`config.mk`:
```
export PLATFORM = asap7
export DESIGN_NAME = updown_counter_display
export DESIGN_NICKNAME = d
export VERILOG_FILES = /design/src/rtl/sseg_pkg.sv /design/src/rtl/bin2bcd_seq.sv /design/src/rtl/updown_counter_display.sv
export SDC_FILE = /design/constraint.sdc
export NUM_CORES = 1
export LEC_CHECK = 0
export ABC_AREA = 1
export BUFFER_PORTS_ARGS = -buffer_cell BUFx2_ASAP7_75t_R
export CAP_MARGIN = 20
export CORE_UTILIZATION = 45
export CORNER = TC
export CTS_CLUSTER_DIAMETER = 25
export DETAILED_ROUTE_END_ITERATION = 6
export HOLD_SLACK_MARGIN = 10.0
export SLEW_MARGIN = 20
export SYNTH_ARGS = -nofsm -noshare
export SYNTH_HDL_FRONTEND = slang
export SYNTH_HIERARCHICAL = 1
export SYNTH_MINIMUM_KEEP_SIZE = 0
export SYNTH_SLANG_ARGS = --single-unit
```
`constraint.sdc`:
```
# times in ps, capacitances in fF
create_clock -name clk -period 930 [get_ports clk]
set_input_delay 186 -clock clk [delete_from_list [all_inputs] [get_ports clk]]
set_output_delay 186 -clock clk [all_outputs]
set_load 10 [all_outputs]
```
`src/rtl/sseg_pkg.sv`:
```
// Shared definitions for the up/down counter display: seven-segment code
// table, converter FSM states and a digits-vs-width sanity check.
package sseg_pkg;

  localparam logic [6:0] SEG_BLANK = 7'b1111111;

  // Active-low {g,f,e,d,c,b,a}; codes 10-15 are blank.
  localparam logic [6:0] SEG_TABLE [16] = '{
    7'b1000000, 7'b1111001, 7'b0100100, 7'b0110000,
    7'b0011001, 7'b0010010, 7'b0000010, 7'b1111000,
    7'b0000000, 7'b0010000, SEG_BLANK,  SEG_BLANK,
    SEG_BLANK,  SEG_BLANK,  SEG_BLANK,  SEG_BLANK
  };

  typedef enum logic [1:0] {
    IDLE  = 2'd0,
    SHIFT = 2'd1,
    DONE  = 2'd2
  } bcd_state_t;

  // True when DIGITS decimal digits can hold the largest WIDTH-bit value.
  function automatic bit digits_ok(input int width, input int digits);
    longint unsigned pow10;
    longint unsigned max_bin;
    pow10 = 64'd1;
    for (int i = 0; i < digits; i++) begin
      pow10 = pow10 * 64'd10;
    end
    max_bin = (64'd1 << width) - 64'd1;
    return pow10 > max_bin;
  endfunction

endpackage

```
`src/rtl/bin2bcd_seq.sv`:
```
// Sequential double-dabble converter: captures bin, shifts WIDTH times with
// add-3 correction, then publishes the whole BCD word at once.
module bin2bcd_seq
  import sseg_pkg::*;
#(
  parameter int WIDTH  = 8,
  parameter int DIGITS = 3
) (
  input  logic                clk,
  input  logic                reset,
  input  logic [WIDTH-1:0]    bin,
  output logic [4*DIGITS-1:0] bcd,
  output logic                done
);

  localparam int CNT_W = $clog2(WIDTH) + 1;
  localparam int BCD_W = 4 * DIGITS;

  bcd_state_t       state_reg, state_next;
  logic [WIDTH-1:0] shift_reg, shift_next;
  logic [BCD_W-1:0] work_reg, work_next;
  logic [BCD_W-1:0] work_adj;
  logic [BCD_W-1:0] bcd_reg, bcd_next;
  logic [CNT_W-1:0] iter_reg, iter_next;
  logic             done_reg, done_next;

  genvar gi;
  generate
    for (gi = 0; gi < DIGITS; gi++) begin : g_adj
      assign work_adj[4*gi +: 4] = (work_reg[4*gi +: 4] >= 4'd5)
                                 ? work_reg[4*gi +: 4] + 4'd3
                                 : work_reg[4*gi +: 4];
    end
  endgenerate

  always_ff @(posedge clk) begin
    if (reset) begin
      state_reg <= IDLE;
      shift_reg <= '0;
      work_reg  <= '0;
      iter_reg  <= '0;
      bcd_reg   <= '0;
      done_reg  <= 1'b0;
    end else begin
      state_reg <= state_next;
      shift_reg <= shift_next;
      work_reg  <= work_next;
      iter_reg  <= iter_next;
      bcd_reg   <= bcd_next;
      done_reg  <= done_next;
    end
  end

  always_comb begin
    state_next = state_reg;
    shift_next = shift_reg;
    work_next  = work_reg;
    iter_next  = iter_reg;
    bcd_next   = bcd_reg;
    done_next  = 1'b0;
    case (state_reg)
      IDLE: begin
        shift_next = bin;
        work_next  = '0;
        iter_next  = '0;
        state_next = SHIFT;
      end
      SHIFT: begin
        // Correct every nibble, then shift the next binary MSB into the BCD word.
        work_next  = {work_adj[BCD_W-2:0], shift_reg[WIDTH-1]};
        shift_next = shift_reg << 1;
        iter_next  = iter_reg + CNT_W'(1);
        if (iter_reg == CNT_W'(WIDTH - 1)) begin
          state_next = DONE;
        end
      end
      DONE: begin
        bcd_next   = work_reg;
        done_next  = 1'b1;
        state_next = IDLE;
      end
      default: begin
        state_next = IDLE;
      end
    endcase
  end

  assign bcd  = bcd_reg;
  assign done = done_reg;

endmodule

```
`src/rtl/updown_counter_display.sv`:
```
// Button-driven up/down/load counter with continuous BCD conversion and a
// multiplexed seven-segment driver. Optional SSEG_LEADING_ZERO_BLANK_EN blanks leading zeros.
module updown_counter_display
  import sseg_pkg::*;
#(
  parameter int WIDTH       = 8,
  parameter int DIGITS      = 3,
  parameter int REFRESH_DIV = 100000,
  parameter int SATURATE    = 0
) (
  input  logic                clk,
  input  logic                reset,
  input  logic                up,
  input  logic                down,
  input  logic                load,
  input  logic [WIDTH-1:0]    din,
  output logic [WIDTH-1:0]    count,
  output logic [4*DIGITS-1:0] bcd,
  output logic [DIGITS-1:0]   AN,
  output logic [6:0]          sseg,
  output logic                DP
);

  localparam logic [WIDTH-1:0] MAX_COUNT = '1;
  localparam int PRE_W = $clog2(REFRESH_DIV);
  localparam int IDX_W = (DIGITS > 1) ? $clog2(DIGITS) : 1;

  generate
    if (!digits_ok(WIDTH, DIGITS)) begin : g_bad_digits
      $error("DIGITS cannot represent every WIDTH-bit value");
    end
    if (REFRESH_DIV < 2) begin : g_bad_div
      $error("REFRESH_DIV must be at least 2");
    end
  endgenerate

  // ---------------- counter ----------------
  logic             up_prev_reg, down_prev_reg, load_prev_reg;
  logic             up_evt, down_evt, load_evt;
  logic [WIDTH-1:0] count_reg, count_next;

  assign up_evt   = up   & ~up_prev_reg;
  assign down_evt = down & ~down_prev_reg;
  assign load_evt = load & ~load_prev_reg;

  always_comb begin
    count_next = count_reg;
    if (load_evt) begin
      count_next = din;
    end else if (up_evt && !down_evt) begin
      if (count_reg == MAX_COUNT) begin
        count_next = (SATURATE != 0) ? MAX_COUNT : '0;
      end else begin
        count_next = count_reg + WIDTH'(1);
      end
    end else if (down_evt && !up_evt) begin
      if (count_reg == '0) begin
        count_next = (SATURATE != 0) ? '0 : MAX_COUNT;
      end else begin
        count_next = count_reg - WIDTH'(1);
      end
    end
  end

  // Edge registers start high so a button held through reset is ignored.
  always_ff @(posedge clk) begin
    if (reset) begin
      up_prev_reg   <= 1'b1;
      down_prev_reg <= 1'b1;
      load_prev_reg <= 1'b1;
      count_reg     <= '0;
    end else begin
      up_prev_reg   <= up;
      down_prev_reg <= down;
      load_prev_reg <= load;
      count_reg     <= count_next;
    end
  end

  // ---------------- conversion ----------------
  logic [4*DIGITS-1:0] bcd_w;
  logic                conv_done;

  bin2bcd_seq #(
    .WIDTH (WIDTH),
    .DIGITS(DIGITS)
  ) u_conv (
    .clk  (clk),
    .reset(reset),
    .bin  (count_reg),
    .bcd  (bcd_w),
    .done (conv_done)
  );

  // ---------------- display ----------------
  logic [PRE_W-1:0]  presc_reg;
  logic [IDX_W-1:0]  digit_reg, digit_next;
  logic [DIGITS-1:0] an_reg, an_next;
  logic [6:0]        sseg_reg, sseg_next;
  logic              tick;
  logic [3:0]        nibble [DIGITS];
  logic [3:0]        sel_nibble;
  logic [DIGITS-1:0] blank_mask;

  genvar gi;
  generate
    for (gi = 0; gi < DIGITS; gi++) begin : g_nib
      assign nibble[gi] = bcd_w[4*gi +: 4];
    end
  endgenerate

`ifdef SSEG_LEADING_ZERO_BLANK_EN
  always_comb begin
    logic zero_above;
    blank_mask = '0;
    zero_above = 1'b1;
    for (int i = DIGITS - 1; i >= 1; i--) begin
      zero_above    = zero_above && (nibble[i] == 4'd0);
      blank_mask[i] = zero_above;
    end
  end
`else
  assign blank_mask = '0;
`endif

  assign tick       = (presc_reg == PRE_W'(REFRESH_DIV - 1));
  assign digit_next = !tick ? digit_reg
                    : (digit_reg == IDX_W'(DIGITS - 1)) ? '0
                    : digit_reg + IDX_W'(1);
  assign an_next    = ~(DIGITS'(1) << digit_next);
  assign sel_nibble = nibble[digit_next];
  assign sseg_next  = blank_mask[digit_next] ? SEG_BLANK : SEG_TABLE[sel_nibble];

  // Segments reload only on a digit change or a fresh BCD word, so each
  // digit's pattern switches in a single clean register update.
  always_ff @(posedge clk) begin
    if (reset) begin
      presc_reg <= '0;
      digit_reg <= '0;
      an_reg    <= ~DIGITS'(1);
      sseg_reg  <= SEG_TABLE[0];
    end else begin
      presc_reg <= tick ? '0 : presc_reg + PRE_W'(1);
      digit_reg <= digit_next;
      if (tick || conv_done) begin
        an_reg   <= an_next;
        sseg_reg <= sseg_next;
      end
    end
  end

  assign count = count_reg;
  assign bcd   = bcd_w;
  assign AN    = an_reg;
  assign sseg  = sseg_reg;
  assign DP    = 1'b1;

endmodule
```
# Word level (Yosys, flattened, before mapping)

Memories as Yosys holds them, arrays and structs flattened.
Index checks and enable logic that the tools add are counted.

Bits in registers: 79
Bits in latches: 0
RAM bits: 0
Bits in read-only memories: 112
Bits of input ports: 13
Word-level logic and storage cells: 80
Memories: 1

Memory list:

| memory          | words | width | read ports | clocked after Yosys merged registers in | write ports | RTL line                      | text |
|---|---|---|---|---|---|---|---|
| (no name shown) | 16    | 7     | 1          | 0                                       | 0           | updown_counter_display.sv:132 | `assign sseg_next = blank_mask[digit_next] ? SEG_BLANK : SEG_TABLE[sel_nibble];` |

$add $sub $neg: 8
Multiply operators: 0
Divide/modulo/power cells: 0
Order comparisons: 6
Eq/ne operators: 7
Shift-type cells: 1
Mux-type cells: 24
Bitwise logic cells: 9
Reductions and logical operators: 10

Operator list:

| operator                                                                            | number |
|---|---|
| 8-bit two-way mux                                                                   | 5 |
| 12-bit one-hot mux with 2 select lines                                              | 1 |
| 7-bit two-way mux                                                                   | 3 |
| 17-bit by 1-bit adder with 17-bit output, second input constant                     | 1 |
| 17-bit == test, second input constant                                               | 1 |
| 4-bit two-way mux                                                                   | 4 |
| 8-bit one-hot mux with 2 select lines                                               | 1 |
| 4-bit by 3-bit greater-or-equal comparator with 1-bit output, second input constant | 3 |
| 4-bit by 2-bit adder with 4-bit output, second input constant                       | 2 |
| 8-bit by 1-bit adder with 8-bit output, second input constant                       | 1 |
| 4-bit binary-select mux with 2-bit select                                           | 1 |
| 8-bit == test, second input constant                                                | 1 |
| 8-bit zero test                                                                     | 1 |
| 4-bit one-hot mux with 2 select lines                                               | 1 |
| 8-bit by 1-bit subtractor with 8-bit output, second input constant                  | 1 |
| 2-bit two-way mux                                                                   | 3 |
| 5-bit greater-or-equal comparator, second input constant                            | 1 |
| 4-bit NOT with 5-bit output                                                         | 1 |
| 4-bit by 1-bit adder with 4-bit output, second input constant                       | 1 |
| 2-bit == test, second input constant                                                | 2 |
| 4-bit by 3-bit == test with 1-bit output, second input constant                     | 1 |
| 2-bit one-hot mux with 2 select lines                                               | 1 |
| 3-bit by 2-bit adder with 3-bit output, second input constant                       | 1 |
| 1-bit bitwise AND                                                                   | 3 |
| 19 further kinds                                                                    | 24 |

# Longest topological paths before layout

Gate-level depths: netlist of run 1.

Word-level depth: 12
Gate-level depth with buffers: 15
Mapped depth without buffers: 15

# By module

Netlist of run 1, hierarchy kept.

By module, submodules not included:

| module                 | times used | cells each | area an instance (µm²) | seq. area each (µm²) |
|---|---|---|---|---|
| updown_counter_display | 1          | 346        | 39.628                 | 11.664 |
| bin2bcd_seq            | 1          | 223        | 28.737                 | 11.372 |

# Worst setup path before layout of run 1

Ideal clock, no wire load.

Path kind: input -> register
Start: input port up
End: register count_reg[3], in the netlist count[3]
Library setup time: 18.6 ps
Arrival time: 405.2 ps
Data required time: 911.4 ps
Path slack: 506.2 ps
Stages on the path: 8
Buffers on the path: 1
Path through: AND2x2 -> NAND2x1 -> AND3x1 -> BUFx2 -> INVx1 -> OA21x2 -> OA21x2 -> OA21x2

Word-level cells in the longest chain between the ends: 4
Elaborated cells on any way between the ends: 7

RTL lines:

| what                                                           | RTL line                                                   | text |
|---|---|---|
| start: declaration                                             | updown_counter_display.sv:13                               | `input logic up,` |
| 1-bit bitwise AND (*)                                          | updown_counter_display.sv:42                               | `assign up_evt = up & ~up_prev_reg;` |
| 1-bit logical AND / 1-bit zero test (equally long branches)    | updown_counter_display.sv:50, updown_counter_display.sv:56 |  |
| 8-bit two-way mux / 1-bit logical AND (equally long branches)  | updown_counter_display.sv:50, updown_counter_display.sv:56 |  |
| 8-bit two-way mux / 3-bit nonzero test (equally long branches) | n/a                                                        |  |
| end signal: assignment                                         | updown_counter_display.sv:76                               | `count_reg <= count_next;` |
| end: declaration                                               | updown_counter_display.sv:40                               | `logic [WIDTH-1:0] count_reg, count_next;` |

Mark *: on every way between the ends. The rest lies on a longest branch, timed or not.
A chain may end at the register's enable or synchronous reset.

# Worst setup path after layout of run 1

Start: input port load
End: register count_reg[3], in the netlist count[3]

Word-level cells in the longest chain between the ends: 2
Elaborated cells on any way between the ends: 3

RTL lines:

| what                                                                     | RTL line                     | text |
|---|---|---|
| start: declaration                                                       | updown_counter_display.sv:15 | `input logic load,` |
| 1-bit bitwise AND (*)                                                    | updown_counter_display.sv:44 | `assign load_evt = load & ~load_prev_reg;` |
| 3-bit nonzero test (no line) / 8-bit two-way mux (equally long branches) | n/a                          |  |

Marked as above.

==> results.ini, run 1 <==
[power]
p_leak_uw = 0.06855
fin_total_pwr_uw = 218.0
ir_worst_vdd_mv = 1.268
powerDensity_mw_per_mm2 = 2938

[place]
post-place-ws_ps = 434.6
place_hpwl_um = 891
gp_congestion = 0.5480
io_buffers = 42
dpl_cell_area_um2 = 71.97

[synth]
netlist_instances = 569
synth_area_per_cell_um2 = 0.1202
yosysSeqAreaShare = 0.3370
synth.top_cell.area_share = 0.3370
synth.net_count = 582
synth_area_leader_cell = DFFHQNx1
ys_ff_latch = 79
yosysWarnings = 33
synth-main-ff-cell = DFFHQNx1
syn_area_um2 = 68.37
synth_cell_types = 35
async_flop_share = 0
ys_top_cells_by_area = DFFHQNx1 (34%), NAND2x1 (9.5%), AOI21x1 (8.4%)

[floorplanning]
start_util = 0.4590
die-area_um2 = 205.2
die_y_um = 14.33
core_um2 = 148.9
dieWidth_um = 14.33
ios = 44
rows = 45

[cts]
cts_tree = built
cts-htree-levels = 3
insertion_delay_ps = 65
post_cts.repair.setup_buffers = 0
cts_resized = 0
cts_buffers = 9
hold_buffers = 0
clk_pin_slew_ps = 26
clockBufferDepth = 2
cts_root_buf = BUFx4
cts.sinks = 79

[detailed_routing]
dr_wl_m3_um = 539
drtIter0Drc = 60
drc = 0
ant_nets = 0
dr_wl_m4_um = 69
num_vias = 4422
wl_m2_um = 529
via_per_inst = 6.344
first_pass_iters = 4
routed_wirelength_mm = 1.174
wl_per_cell_um = 1.684

[critical_path]
crit_path_frequent_cell = OA21x2
crit_path_end_kind = flip-flop
crit_arrival_ps = 492
required_ps = 990
slowest_stage = AND3x1
slowest_delay_ps = 70
critPathBufInv = 3
cp_top_family = buffers and inverters
ff2ff_setup_slack_ps = 547
critical_path_class = in2reg
critPathLaunchType = primary input
worstRegToRegCells = 12
cp-startpoint = load
crit_fanout = 14
rr_startpoint = presc_reg[16]
crit_chain = BUFx2 -> AND2x2 -> INVx1 -> AND3x1 -> INVx1 -> OA21x2 -> OA21x2 -> OA21x2
r2r_end = sseg[4]

[cells_and_area]
largest_register_ffs = 17
syn2layout_area_growth_pct = 8.509
nets = 615
fin_area_um2 = 74.18
antenna_cells = 0
num-fill-cells = 823
regArea_um2 = 23.04
drive_above_1_share = 0.2521
final_common_cell = INVx1
layout_common_cells = INVx1 (97), DFFHQNx1 (79), NAND2x1 (74), AOI21x1 (49), BUFx2 (43)
multi_input_area_um2 = 38.55

[timing]
final.setup.tns_ps = 0
fin_ws_ps = 497.9
hold_slack_ps = 55.71
drv_slew = 0
slew_headroom = 0.4366
finalSetupViolCount = 0
tightest_slew_ps = 180.3
fin_crit_ps = 432.1
rsz0062_at_grt = false
hold_viol = 0
period_share = 0.4646
fmax_mhz = 2314
skew_ps = 4.226

[global_routing]
grt_pass1_wl_mm = 1.931
gr-total-overflow = 0
grt_use_total = 0.07182
first_global_vias = 4145
grt_max_degree = 34

[min_path]
whs_path_depth = 1
hold_path_end = u_conv/state_reg[1]
hold_path_class = reg2reg
min_from = u_conv/iter_reg[3]

[run]
drv_cap = 0

[outcome]
status = completed

## kinds of logic (layout without fill, tap and decap cells)
kind of cell,Yosys count,count (layout),synth area share
AO/OA/AOI/OAI,155,155,0.2493
XOR/XNOR,13,13,0.03050
buffers and inverters,123,161,0.09853
flip-flops,79,79,0.3370
other,1,1,0.0006398
AND/OR/NAND/NOR,198,198,0.2841
## synth_stat cells, types with 2 or more instances
library cell,count
AND2x2,18
AND3x1,27
AO21x1,30
AO22x1,9
AOI21x1,49
BUFx2,11
BUFx3,2
BUFx6f,5
DFFHQNx1,79
INVx1,97
INVx2,3
INVx3,2
NAND2x1,74
NAND2x2,5
NAND3x1,7
NOR2x1,33
NOR2x2,11
NOR3x1,5
OA211x2,13
OA21x2,24
OAI21x1,28
OR2x2,3
OR3x1,11
XNOR2x2,3
XOR2x2,10
## area by class of cell
type                    instances  share of cell area
flip-flops and latches         79              0.3105
repair buffers                 42             0.04127
inverters                     103             0.06270
clock buffers                  14             0.02752
multi-input cells             366              0.5197
well taps                      90             0.03538
clock inverters                 2            0.002358
tie cells                       1           0.0005896
## metrics by stage
stage          cells  utilization
2_1_floorplan    569            -
3_3_place_gp     681       0.4832
3_5_place_dp     681       0.4832
4_1_cts          697       0.4981
5_1_grt          697       0.4981
6_report         697       0.4981
## report_power, final
group / internal [uW] / leakage, uW / switching [uW]
clock: 43.7 / 0.00298 / 36.5
sequential: 104 / 0.0174 / 2.34
combinational: 13.9 / 0.0482 / 18.0
## metal layers
| metal | share of wire | vias up | global-route usage |
|---|---|---|---|
| M3 | 0.46 | 146 | 0.1323 |
| M7 | 0 | - | 0 |
| M2 | 0.45 | 2346 | 0.1703 |
| M4 | 0.059 | 45 | 0.02371 |
| M1 | - | 1885 | - |
| M6 | 0 | 0 | 0 |
| M5 | 0.031 | 0 | 0.02511 |
## worst max-delay path by stage
stage                to  slack [ps]  cells past startpoint
2_1_floorplan  count[3]         506                      8
3_3_place_gp   count[3]         441                      8
3_5_place_dp   count[3]         435                      8
4_1_cts        count[3]         503                      8
5_1_grt        count[3]         494                      8
6_report       count[3]         498                      8
(Power assumes the default switching activity.)
==> run 2, diff against run 1 <==
ABC_AREA = 0   (was 1)
PLACE_DENSITY = 0.67   (was default)
clock period = 390 ps   (was 930 ps; I/O delays follow)
==> results.ini, run 2 <==
[global_routing]
grt_max_degree = 27  ; was 34
grt_use_total = 0.07645  ; was 0.07182
first_global_vias = 4059  ; was 4145
grt_pass1_wl_mm = 1.916  ; was 1.931 mm
gr-total-overflow = 0  ; unchanged

[place]
place_hpwl_um = 867.6  ; was 891 um
io_buffers = 42  ; unchanged
dpl_cell_area_um2 = 67.97  ; was 71.97 um2
gp_congestion = 0.5385  ; was 0.5480

[critical_path]
crit_chain = OR5x1 -> OR4x1 -> BUFx3 -> OA21x2 -> AO211x2 -> AO221x1 -> AO21x1 -> OA211x2  ; was BUFx2 -> AND2x2 -> INVx1 -> AND3x1 -> INVx1 -> OA21x2 -> OA21x2 -> OA21x2
required_ps = 450  ; was 990 ps
cp-startpoint = presc_reg[3]  ; was load
crit_path_end_kind = flip-flop  ; unchanged
crit_fanout = 9  ; was 14
slowest_stage = OR5x1  ; was AND3x1
slowest_delay_ps = 65  ; was 70 ps
rr_startpoint = presc_reg[3]  ; was presc_reg[16]
critPathLaunchType = flip-flop  ; was primary input
critical_path_class = reg2reg  ; was in2reg
critPathBufInv = 1  ; was 3
crit_arrival_ps = 433  ; was 492 ps
cp_top_family = compound AO/OA/AOI/OAI gates  ; was buffers and inverters

[floorplanning]
ios = 44  ; unchanged
core_um2 = 137.3  ; was 148.9 um2
die-area_um2 = 192.4  ; was 205.2 um2
dieWidth_um = 13.87  ; was 14.33 um
die_y_um = 13.87  ; was 14.33 um
start_util = 0.4618  ; was 0.4590
rows = 43  ; was 45

[synth]
syn_area_um2 = 63.41  ; was 68.37 um2
synth_area_leader_cell = DFFHQNx1  ; unchanged
yosysSeqAreaShare = 0.3633  ; was 0.3370
synth_common_cells = DFFHQNx1 (79), INVx1 (61), AND3x1 (54)  ; was INVx1 (97), DFFHQNx1 (79), NAND2x1 (74)
async_flop_share = 0  ; unchanged
synth-main-ff-cell = DFFHQNx1  ; unchanged
yosysWarnings = 33  ; unchanged
synth.top_cell.area_share = 0.3633  ; was 0.3370
synth_cell_types = 40  ; was 35
ys_top_cells_by_area = DFFHQNx1 (36%), AND3x1 (7.4%), OA211x2 (5.2%)  ; was DFFHQNx1 (34%), NAND2x1 (9.5%), AOI21x1 (8.4%)
ys_ff_latch = 79  ; unchanged
synth.most_common_cell = DFFHQNx1  ; was INVx1
netlist_instances = 500  ; was 569
synth_area_per_cell_um2 = 0.1268  ; was 0.1202 um2
synth.net_count = 513  ; was 582

[cells_and_area]
final_common_cell = DFFHQNx1  ; was INVx1
syn2layout_area_growth_pct = 9.566  ; was 8.509%
antenna_cells = 0  ; unchanged
drive_above_1_share = 0.3486  ; was 0.2521
nets = 555  ; was 615
largest_register_ffs = 17  ; unchanged
fin_area_um2 = 69.47  ; was 74.18 um2
layout_common_cells = DFFHQNx1 (79), INVx1 (61), AND3x1 (54), BUFx2 (44), NAND2x1 (30)  ; was INVx1 (97), DFFHQNx1 (79), NAND2x1 (74), AOI21x1 (49), BUFx2 (43)

[cts]
cts_resized = 0  ; unchanged
cts_root_buf = BUFx4  ; unchanged
cts.sinks = 79  ; unchanged
cts-htree-levels = 3  ; unchanged
cts_buffers = 9  ; unchanged
clockBufferDepth = 2  ; unchanged
post_cts.repair.setup_buffers = 0  ; unchanged
insertion_delay_ps = 64  ; was 65 ps
clk_pin_slew_ps = 23  ; was 26 ps
hold_buffers = 0  ; unchanged
cts_tree = built  ; unchanged

[timing]
fmax_mhz = 2680
hold_viol = 0  ; unchanged
hold_slack_ps = 37.88  ; was 55.71 ps
period_share = 0.9567
rsz0062_at_grt = false  ; unchanged
drv_slew = 0  ; unchanged
final.setup.tns_ps = 0  ; unchanged
tightest_slew_ps = 145.7  ; was 180.3 ps
finalSetupViolCount = 0  ; unchanged
fin_crit_ps = 373.1
slew_headroom = 0.5448  ; was 0.4366
skew_ps = 3.622  ; was 4.226 ps

[detailed_routing]
first_pass_iters = 4  ; unchanged
wl_per_cell_um = 1.875  ; was 1.684 um
num_vias = 4498  ; was 4422
routed_wirelength_mm = 1.183  ; was 1.174 mm
ant_nets = 0  ; unchanged
via_per_inst = 7.128  ; was 6.344
drc = 0  ; unchanged
drtIter0Drc = 110  ; was 60

[power]
p_leak_uw = 0.06787  ; was 0.06855 uW
ir_worst_vdd_mv = 2.414  ; was 1.268 mV
fin_total_pwr_uw = 452.1  ; was 218.0 uW
powerDensity_mw_per_mm2 = 6507  ; was 2938 mW/mm2

[min_path]
min_from = up  ; was u_conv/iter_reg[3]
hold_path_class = in2reg  ; was reg2reg

[outcome]
status = completed  ; unchanged

[run]
drv_cap = 0  ; unchanged

## run 2: cell count changes after synthesis, moves of 13 or more
cell / previous run / this run
AOI21x1: 49 / 3
NAND2x1: 74 / 30
INVx1: 97 / 61
AND3x1: 27 / 54
NOR2x1: 33 / 13
OAI21x1: 28 / 9
OR3x1: 11 / 27
OA211x2: 13 / 28
OR2x2: 3 / 16
## run 2: worst paths after layout
path,end,slack [ps],cells past startpoint
worst min-delay path,up_prev_reg,38,2
worst min register to register,u_conv/work_reg[0],56,1
worst max-delay path,sseg[5],17,8
worst max register to register,sseg[5],17,8
## run 2: cells by family after synthesis
kind of cell,Yosys count,synth area share
buffers and inverters,95,0.08968
AO/OA/AOI/OAI,124,0.2329
XOR/XNOR,17,0.04323
flip-flops,79,0.3633
other,1,0.0006898
AND/OR/NAND/NOR,184,0.2702
## run 2: layer usage
layer / wire, um / global-route usage
M2: 506 / 0.1791
M3: 560 / 0.1456
M4: 75 / 0.01847
M5: 40 / 0.03189
M6: 0 / 0
M7: 0 / 0
## run 2: cell type report
cell class,instances,area (um2)
clock buffers,14,1.502
well taps,86,2.508
tie cells,1,0.04374
inverters,63,2.843
flip-flops and latches,79,23.04
fillers,728,67.83
repair buffers,63,4.899
multi-input cells,325,34.64
## run 2: metrics by stage
| step | instances | worst slack, ps | utilization |
|---|---|---|---|
| 4_1_cts | 631 | 18.60 | 0.5060 |
| 3_5_place_dp | 617 | 21.56 | 0.4951 |
| 2_1_floorplan | 500 | 3.031 | - |
| 5_1_grt | 631 | 7.631 | 0.5060 |
| 6_report | 631 | 16.90 | 0.5060 |
| 3_3_place_gp | 617 | 28.59 | 0.4951 |
## run 2: where the power goes
part	internal, uW	total [uW]	switching [uW]
sequential	245	251	5.77
combinational	24.2	56.5	32.2
clock	66.5	144	77.9
==> run 3, diff against run 2 <==
SYNTH_HIERARCHICAL = default   (was 1)
SYNTH_MINIMUM_KEEP_SIZE = default   (was 0)
==> results.ini, run 3 <==
[outcome]
status = completed  ; unchanged

[power]
p_int_uw = 356.6  ; was 336.1 uW
p_leak_uw = 0.07230  ; was 0.06787 uW
powerDensity_mw_per_mm2 = 6634  ; was 6507 mW/mm2
ir_worst_vdd_mv = 2.822  ; was 2.414 mV
seqPwrFrac = 0.530  ; was 0.556
power_frac_clock = 0.345  ; was 0.319
p_sw_frac = 0.2487  ; was 0.2564
p_comb_frac = 0.124  ; was 0.125
switchingPower_uw = 118.1  ; was 115.9 uW

[detailed_routing]
num_vias = 4641  ; was 4498
dr_wl_m3_um = 576  ; was 560 um
drc = 0  ; unchanged
ant_nets = 0  ; unchanged
routed_wirelength_mm = 1.170  ; was 1.183 mm
via_per_inst = 7.064  ; was 7.128
first_pass_iters = 3  ; was 4
highest_layer = M5
drtIter0Drc = 72  ; was 110
dr_wl_m4_um = 86  ; was 75 um
wl_per_cell_um = 1.781  ; was 1.875 um
wl_m2_um = 473  ; was 506 um

[synth]
synth.net_count = 527  ; was 513
netlist_instances = 514  ; was 500
yosysWarnings = 1  ; was 33
async_flop_share = 0  ; unchanged
ys_ff_latch = 79  ; unchanged
synth.top_cell.area_share = 0.3620  ; was 0.3633
yosysSeqAreaShare = 0.3620  ; was 0.3633
synth_cell_types = 35  ; was 40
syn_area_um2 = 63.64  ; was 63.41 um2
ys_top_cells_by_area = DFFHQNx1 (36%), OA211x2 (6.2%), AND3x1 (4.8%)  ; was DFFHQNx1 (36%), AND3x1 (7.4%), OA211x2 (5.2%)
synth_area_leader_cell = DFFHQNx1  ; unchanged
synth.most_common_cell = DFFHQNx1  ; unchanged
synth_common_cells = DFFHQNx1 (79), INVx1 (65), AND3x1 (35), AO21x1 (35), OA211x2 (34)  ; was DFFHQNx1 (79), INVx1 (61), AND3x1 (54)
synth-main-ff-cell = DFFHQNx1  ; unchanged
synth_area_per_cell_um2 = 0.1238  ; was 0.1268 um2

[floorplanning]
die_y_um = 13.89  ; was 13.87 um
core_um2 = 137.3  ; unchanged
start_util = 0.4635  ; was 0.4618
dieWidth_um = 13.89  ; was 13.87 um
ios = 44  ; unchanged
rows = 43  ; unchanged
die-area_um2 = 193.0  ; was 192.4 um2

[min_path]
hold_path_end = down_prev_reg  ; was up_prev_reg
whs_path_depth = 2  ; unchanged
min_from = down  ; was up
hold_path_class = in2reg  ; unchanged

[timing]
rsz0062_at_grt = false  ; unchanged
hold_viol = 0  ; unchanged
period_share = 0.9631  ; was 0.9567
slew_headroom = 0.5097  ; was 0.5448
fin_ws_ps = 14.39  ; was 16.90 ps
tightest_slew_ps = 156.9  ; was 145.7 ps
fmax_mhz = 2662  ; was 2680 MHz
skew_ps = 4.055  ; was 3.622 ps
fin_crit_ps = 375.6  ; was 373.1 ps
final.setup.tns_ps = 0  ; unchanged
finalSetupViolCount = 0  ; unchanged
drv_slew = 0  ; unchanged

[cts]
clk_pin_slew_ps = 23  ; about the same
insertion_delay_ps = 64  ; about the same
cts.sinks = 79  ; unchanged
cts_root_buf = BUFx4  ; unchanged
cts_tree = built  ; unchanged
cts_buffers = 9  ; unchanged
cts-htree-levels = 3  ; unchanged
clockBufferDepth = 2  ; unchanged
hold_buffers = 0  ; unchanged
cts_resized = 0  ; unchanged

[cells_and_area]
nets = 580  ; was 555
post-route-util = 0.5213  ; was 0.5060
drive_above_1_share = 0.3713  ; was 0.3486
antenna_cells = 0  ; unchanged
layout_common_cells = DFFHQNx1 (79), INVx1 (65), BUFx2 (42), AND3x1 (35), AO21x1 (35)  ; was DFFHQNx1 (79), INVx1 (61), AND3x1 (54), BUFx2 (44), NAND2x1 (30)
final_common_cell = DFFHQNx1  ; unchanged
instances_no_fill = 657  ; was 631
largest_register_ffs = 17  ; unchanged
syn2layout_area_growth_pct = 12.46  ; was 9.566%

[critical_path]
crit_path_frequent_cell = OR4x1
rr_startpoint = presc_reg[4]  ; was presc_reg[3]
crit_path_end_kind = flip-flop  ; unchanged
critPathLaunchType = flip-flop  ; unchanged
slowest_stage = OR5x1  ; unchanged
critical_path_class = reg2reg  ; unchanged
worstRegToRegCells = 9  ; was 8
slowest_delay_ps = 67  ; was 65 ps
crit_arrival_ps = 428  ; was 433 ps
crit_chain = OR5x1 -> OR4x1 -> OR4x1 -> OA21x2 -> OA211x2 -> BUFx3 -> AOI21x1 -> AND3x1 -> OR3x1  ; was OR5x1 -> OR4x1 -> BUFx3 -> OA21x2 -> AO211x2 -> AO221x1 -> AO21x1 -> OA211x2
ff2ff_setup_slack_ps = 14  ; was 17 ps
r2r_end = sseg[0]  ; was sseg[5]
crit_fanout = 10  ; was 9
required_ps = 443  ; was 450 ps

[place]
dp.cells = 642  ; was 617
io_buffers = 42  ; unchanged
place_hpwl_um = 864.5  ; was 867.6 um
post-place-ws_ps = 14.57  ; was 21.56 ps
gp_congestion = 0.5145  ; was 0.5385

[global_routing]
first_global_vias = 4381  ; was 4059
grt_pass1_wl_mm = 1.951  ; was 1.916 mm
grt_use_total = 0.07627  ; was 0.07645
gr-total-overflow = 0  ; unchanged
grt_max_degree = 29  ; was 27

[run]
drv_cap = 0  ; unchanged

-- run 3: cell types whose count changed after synthesis, moves of 4 or more --
cell     delta
OR4x1       +7
OR2x2       +7
BUFx3       -4
INVx1       +4
AND4x1      -5
BUFx2       +7
AND3x1     -19
OA211x2     +6
AO21x1      +9
AND2x2      +9
-- run 3: metal layers --
layer  vias to the layer above  track usage
M1                        1885            -
M2                        2497       0.1712
M3                         214       0.1532
M4                          45      0.02688
M5                           0      0.02033
M6                           0            0
M7                           -            0
-- run 3: how the worst max path moves through the flow --
stage                            start       to  cells past startpoint
after floorplan           presc_reg[0]  sseg[1]                     10
after global placement    presc_reg[4]  sseg[0]                      9
after detailed placement  presc_reg[3]  sseg[3]                      9
after CTS                 presc_reg[3]  sseg[4]                      8
after global routing      presc_reg[0]  sseg[4]                      8
final                     presc_reg[4]  sseg[0]                      9
-- run 3: layout make-up --
| class | instances | area (um2) |
|---|---|---|
| clock inverter | 1 | 0.07290 |
| tie | 1 | 0.04374 |
| fill | 727 | 65.73 |
| sequential | 79 | 23.04 |
| clock buffer | 14 | 1.764 |
| inverter | 65 | 2.843 |
| tap | 86 | 2.508 |
| multi-input combinational | 339 | 35.50 |
| timing repair buffer | 72 | 5.803 |
-- run 3: through the flow --
step,hold WS (ps),cell area (um2),total power [uW]
finish,35.74,71.57,474.8
global route,31.28,71.57,487.7
floorplan,52.82,63.64,310.7
CTS,33.78,71.57,478.3
global placement,56.52,69.74,320.5
detailed placement,57.06,69.74,320.9
-- run 3: kinds of logic after synthesis --
kind of cell / count (synthesis) / share of synthesized area
DFF: 79 / 0.3620
xor gates and xnor gates: 16 / 0.04078
AOI/OAI and AO/OA: 134 / 0.2428
buffers and inverters: 95 / 0.07950
other: 1 / 0.0006873
and+or+nand+nor: 189 / 0.2742
-- run 3: repair_timing --
action / 4_1_cts / 5_1_grt
setup buffers: 0 / 0
hold endpoints to repair: 0 / 0
endpoints found under the setup margin: 0 / 2
-- run 3: power by group through the flow --
stage,sequential (uW),clock (uW),combinational (uW)
after floorplan,262,0,49.0
after global placement,262,0,58.7
after detailed placement,262,0,59.0
after CTS,252,167,59.2
after global routing,252,174,61.7
final,252,164,59.0
-- run 3: worst max-delay path, delay by kind of cell, from the launching register on --
family                 cells  cell delay (ps)
AO/OA/AOI/OAI              3               85
buffers and inverters      1               29
flip-flops                 1               55
AND/OR/NAND/NOR            5              192
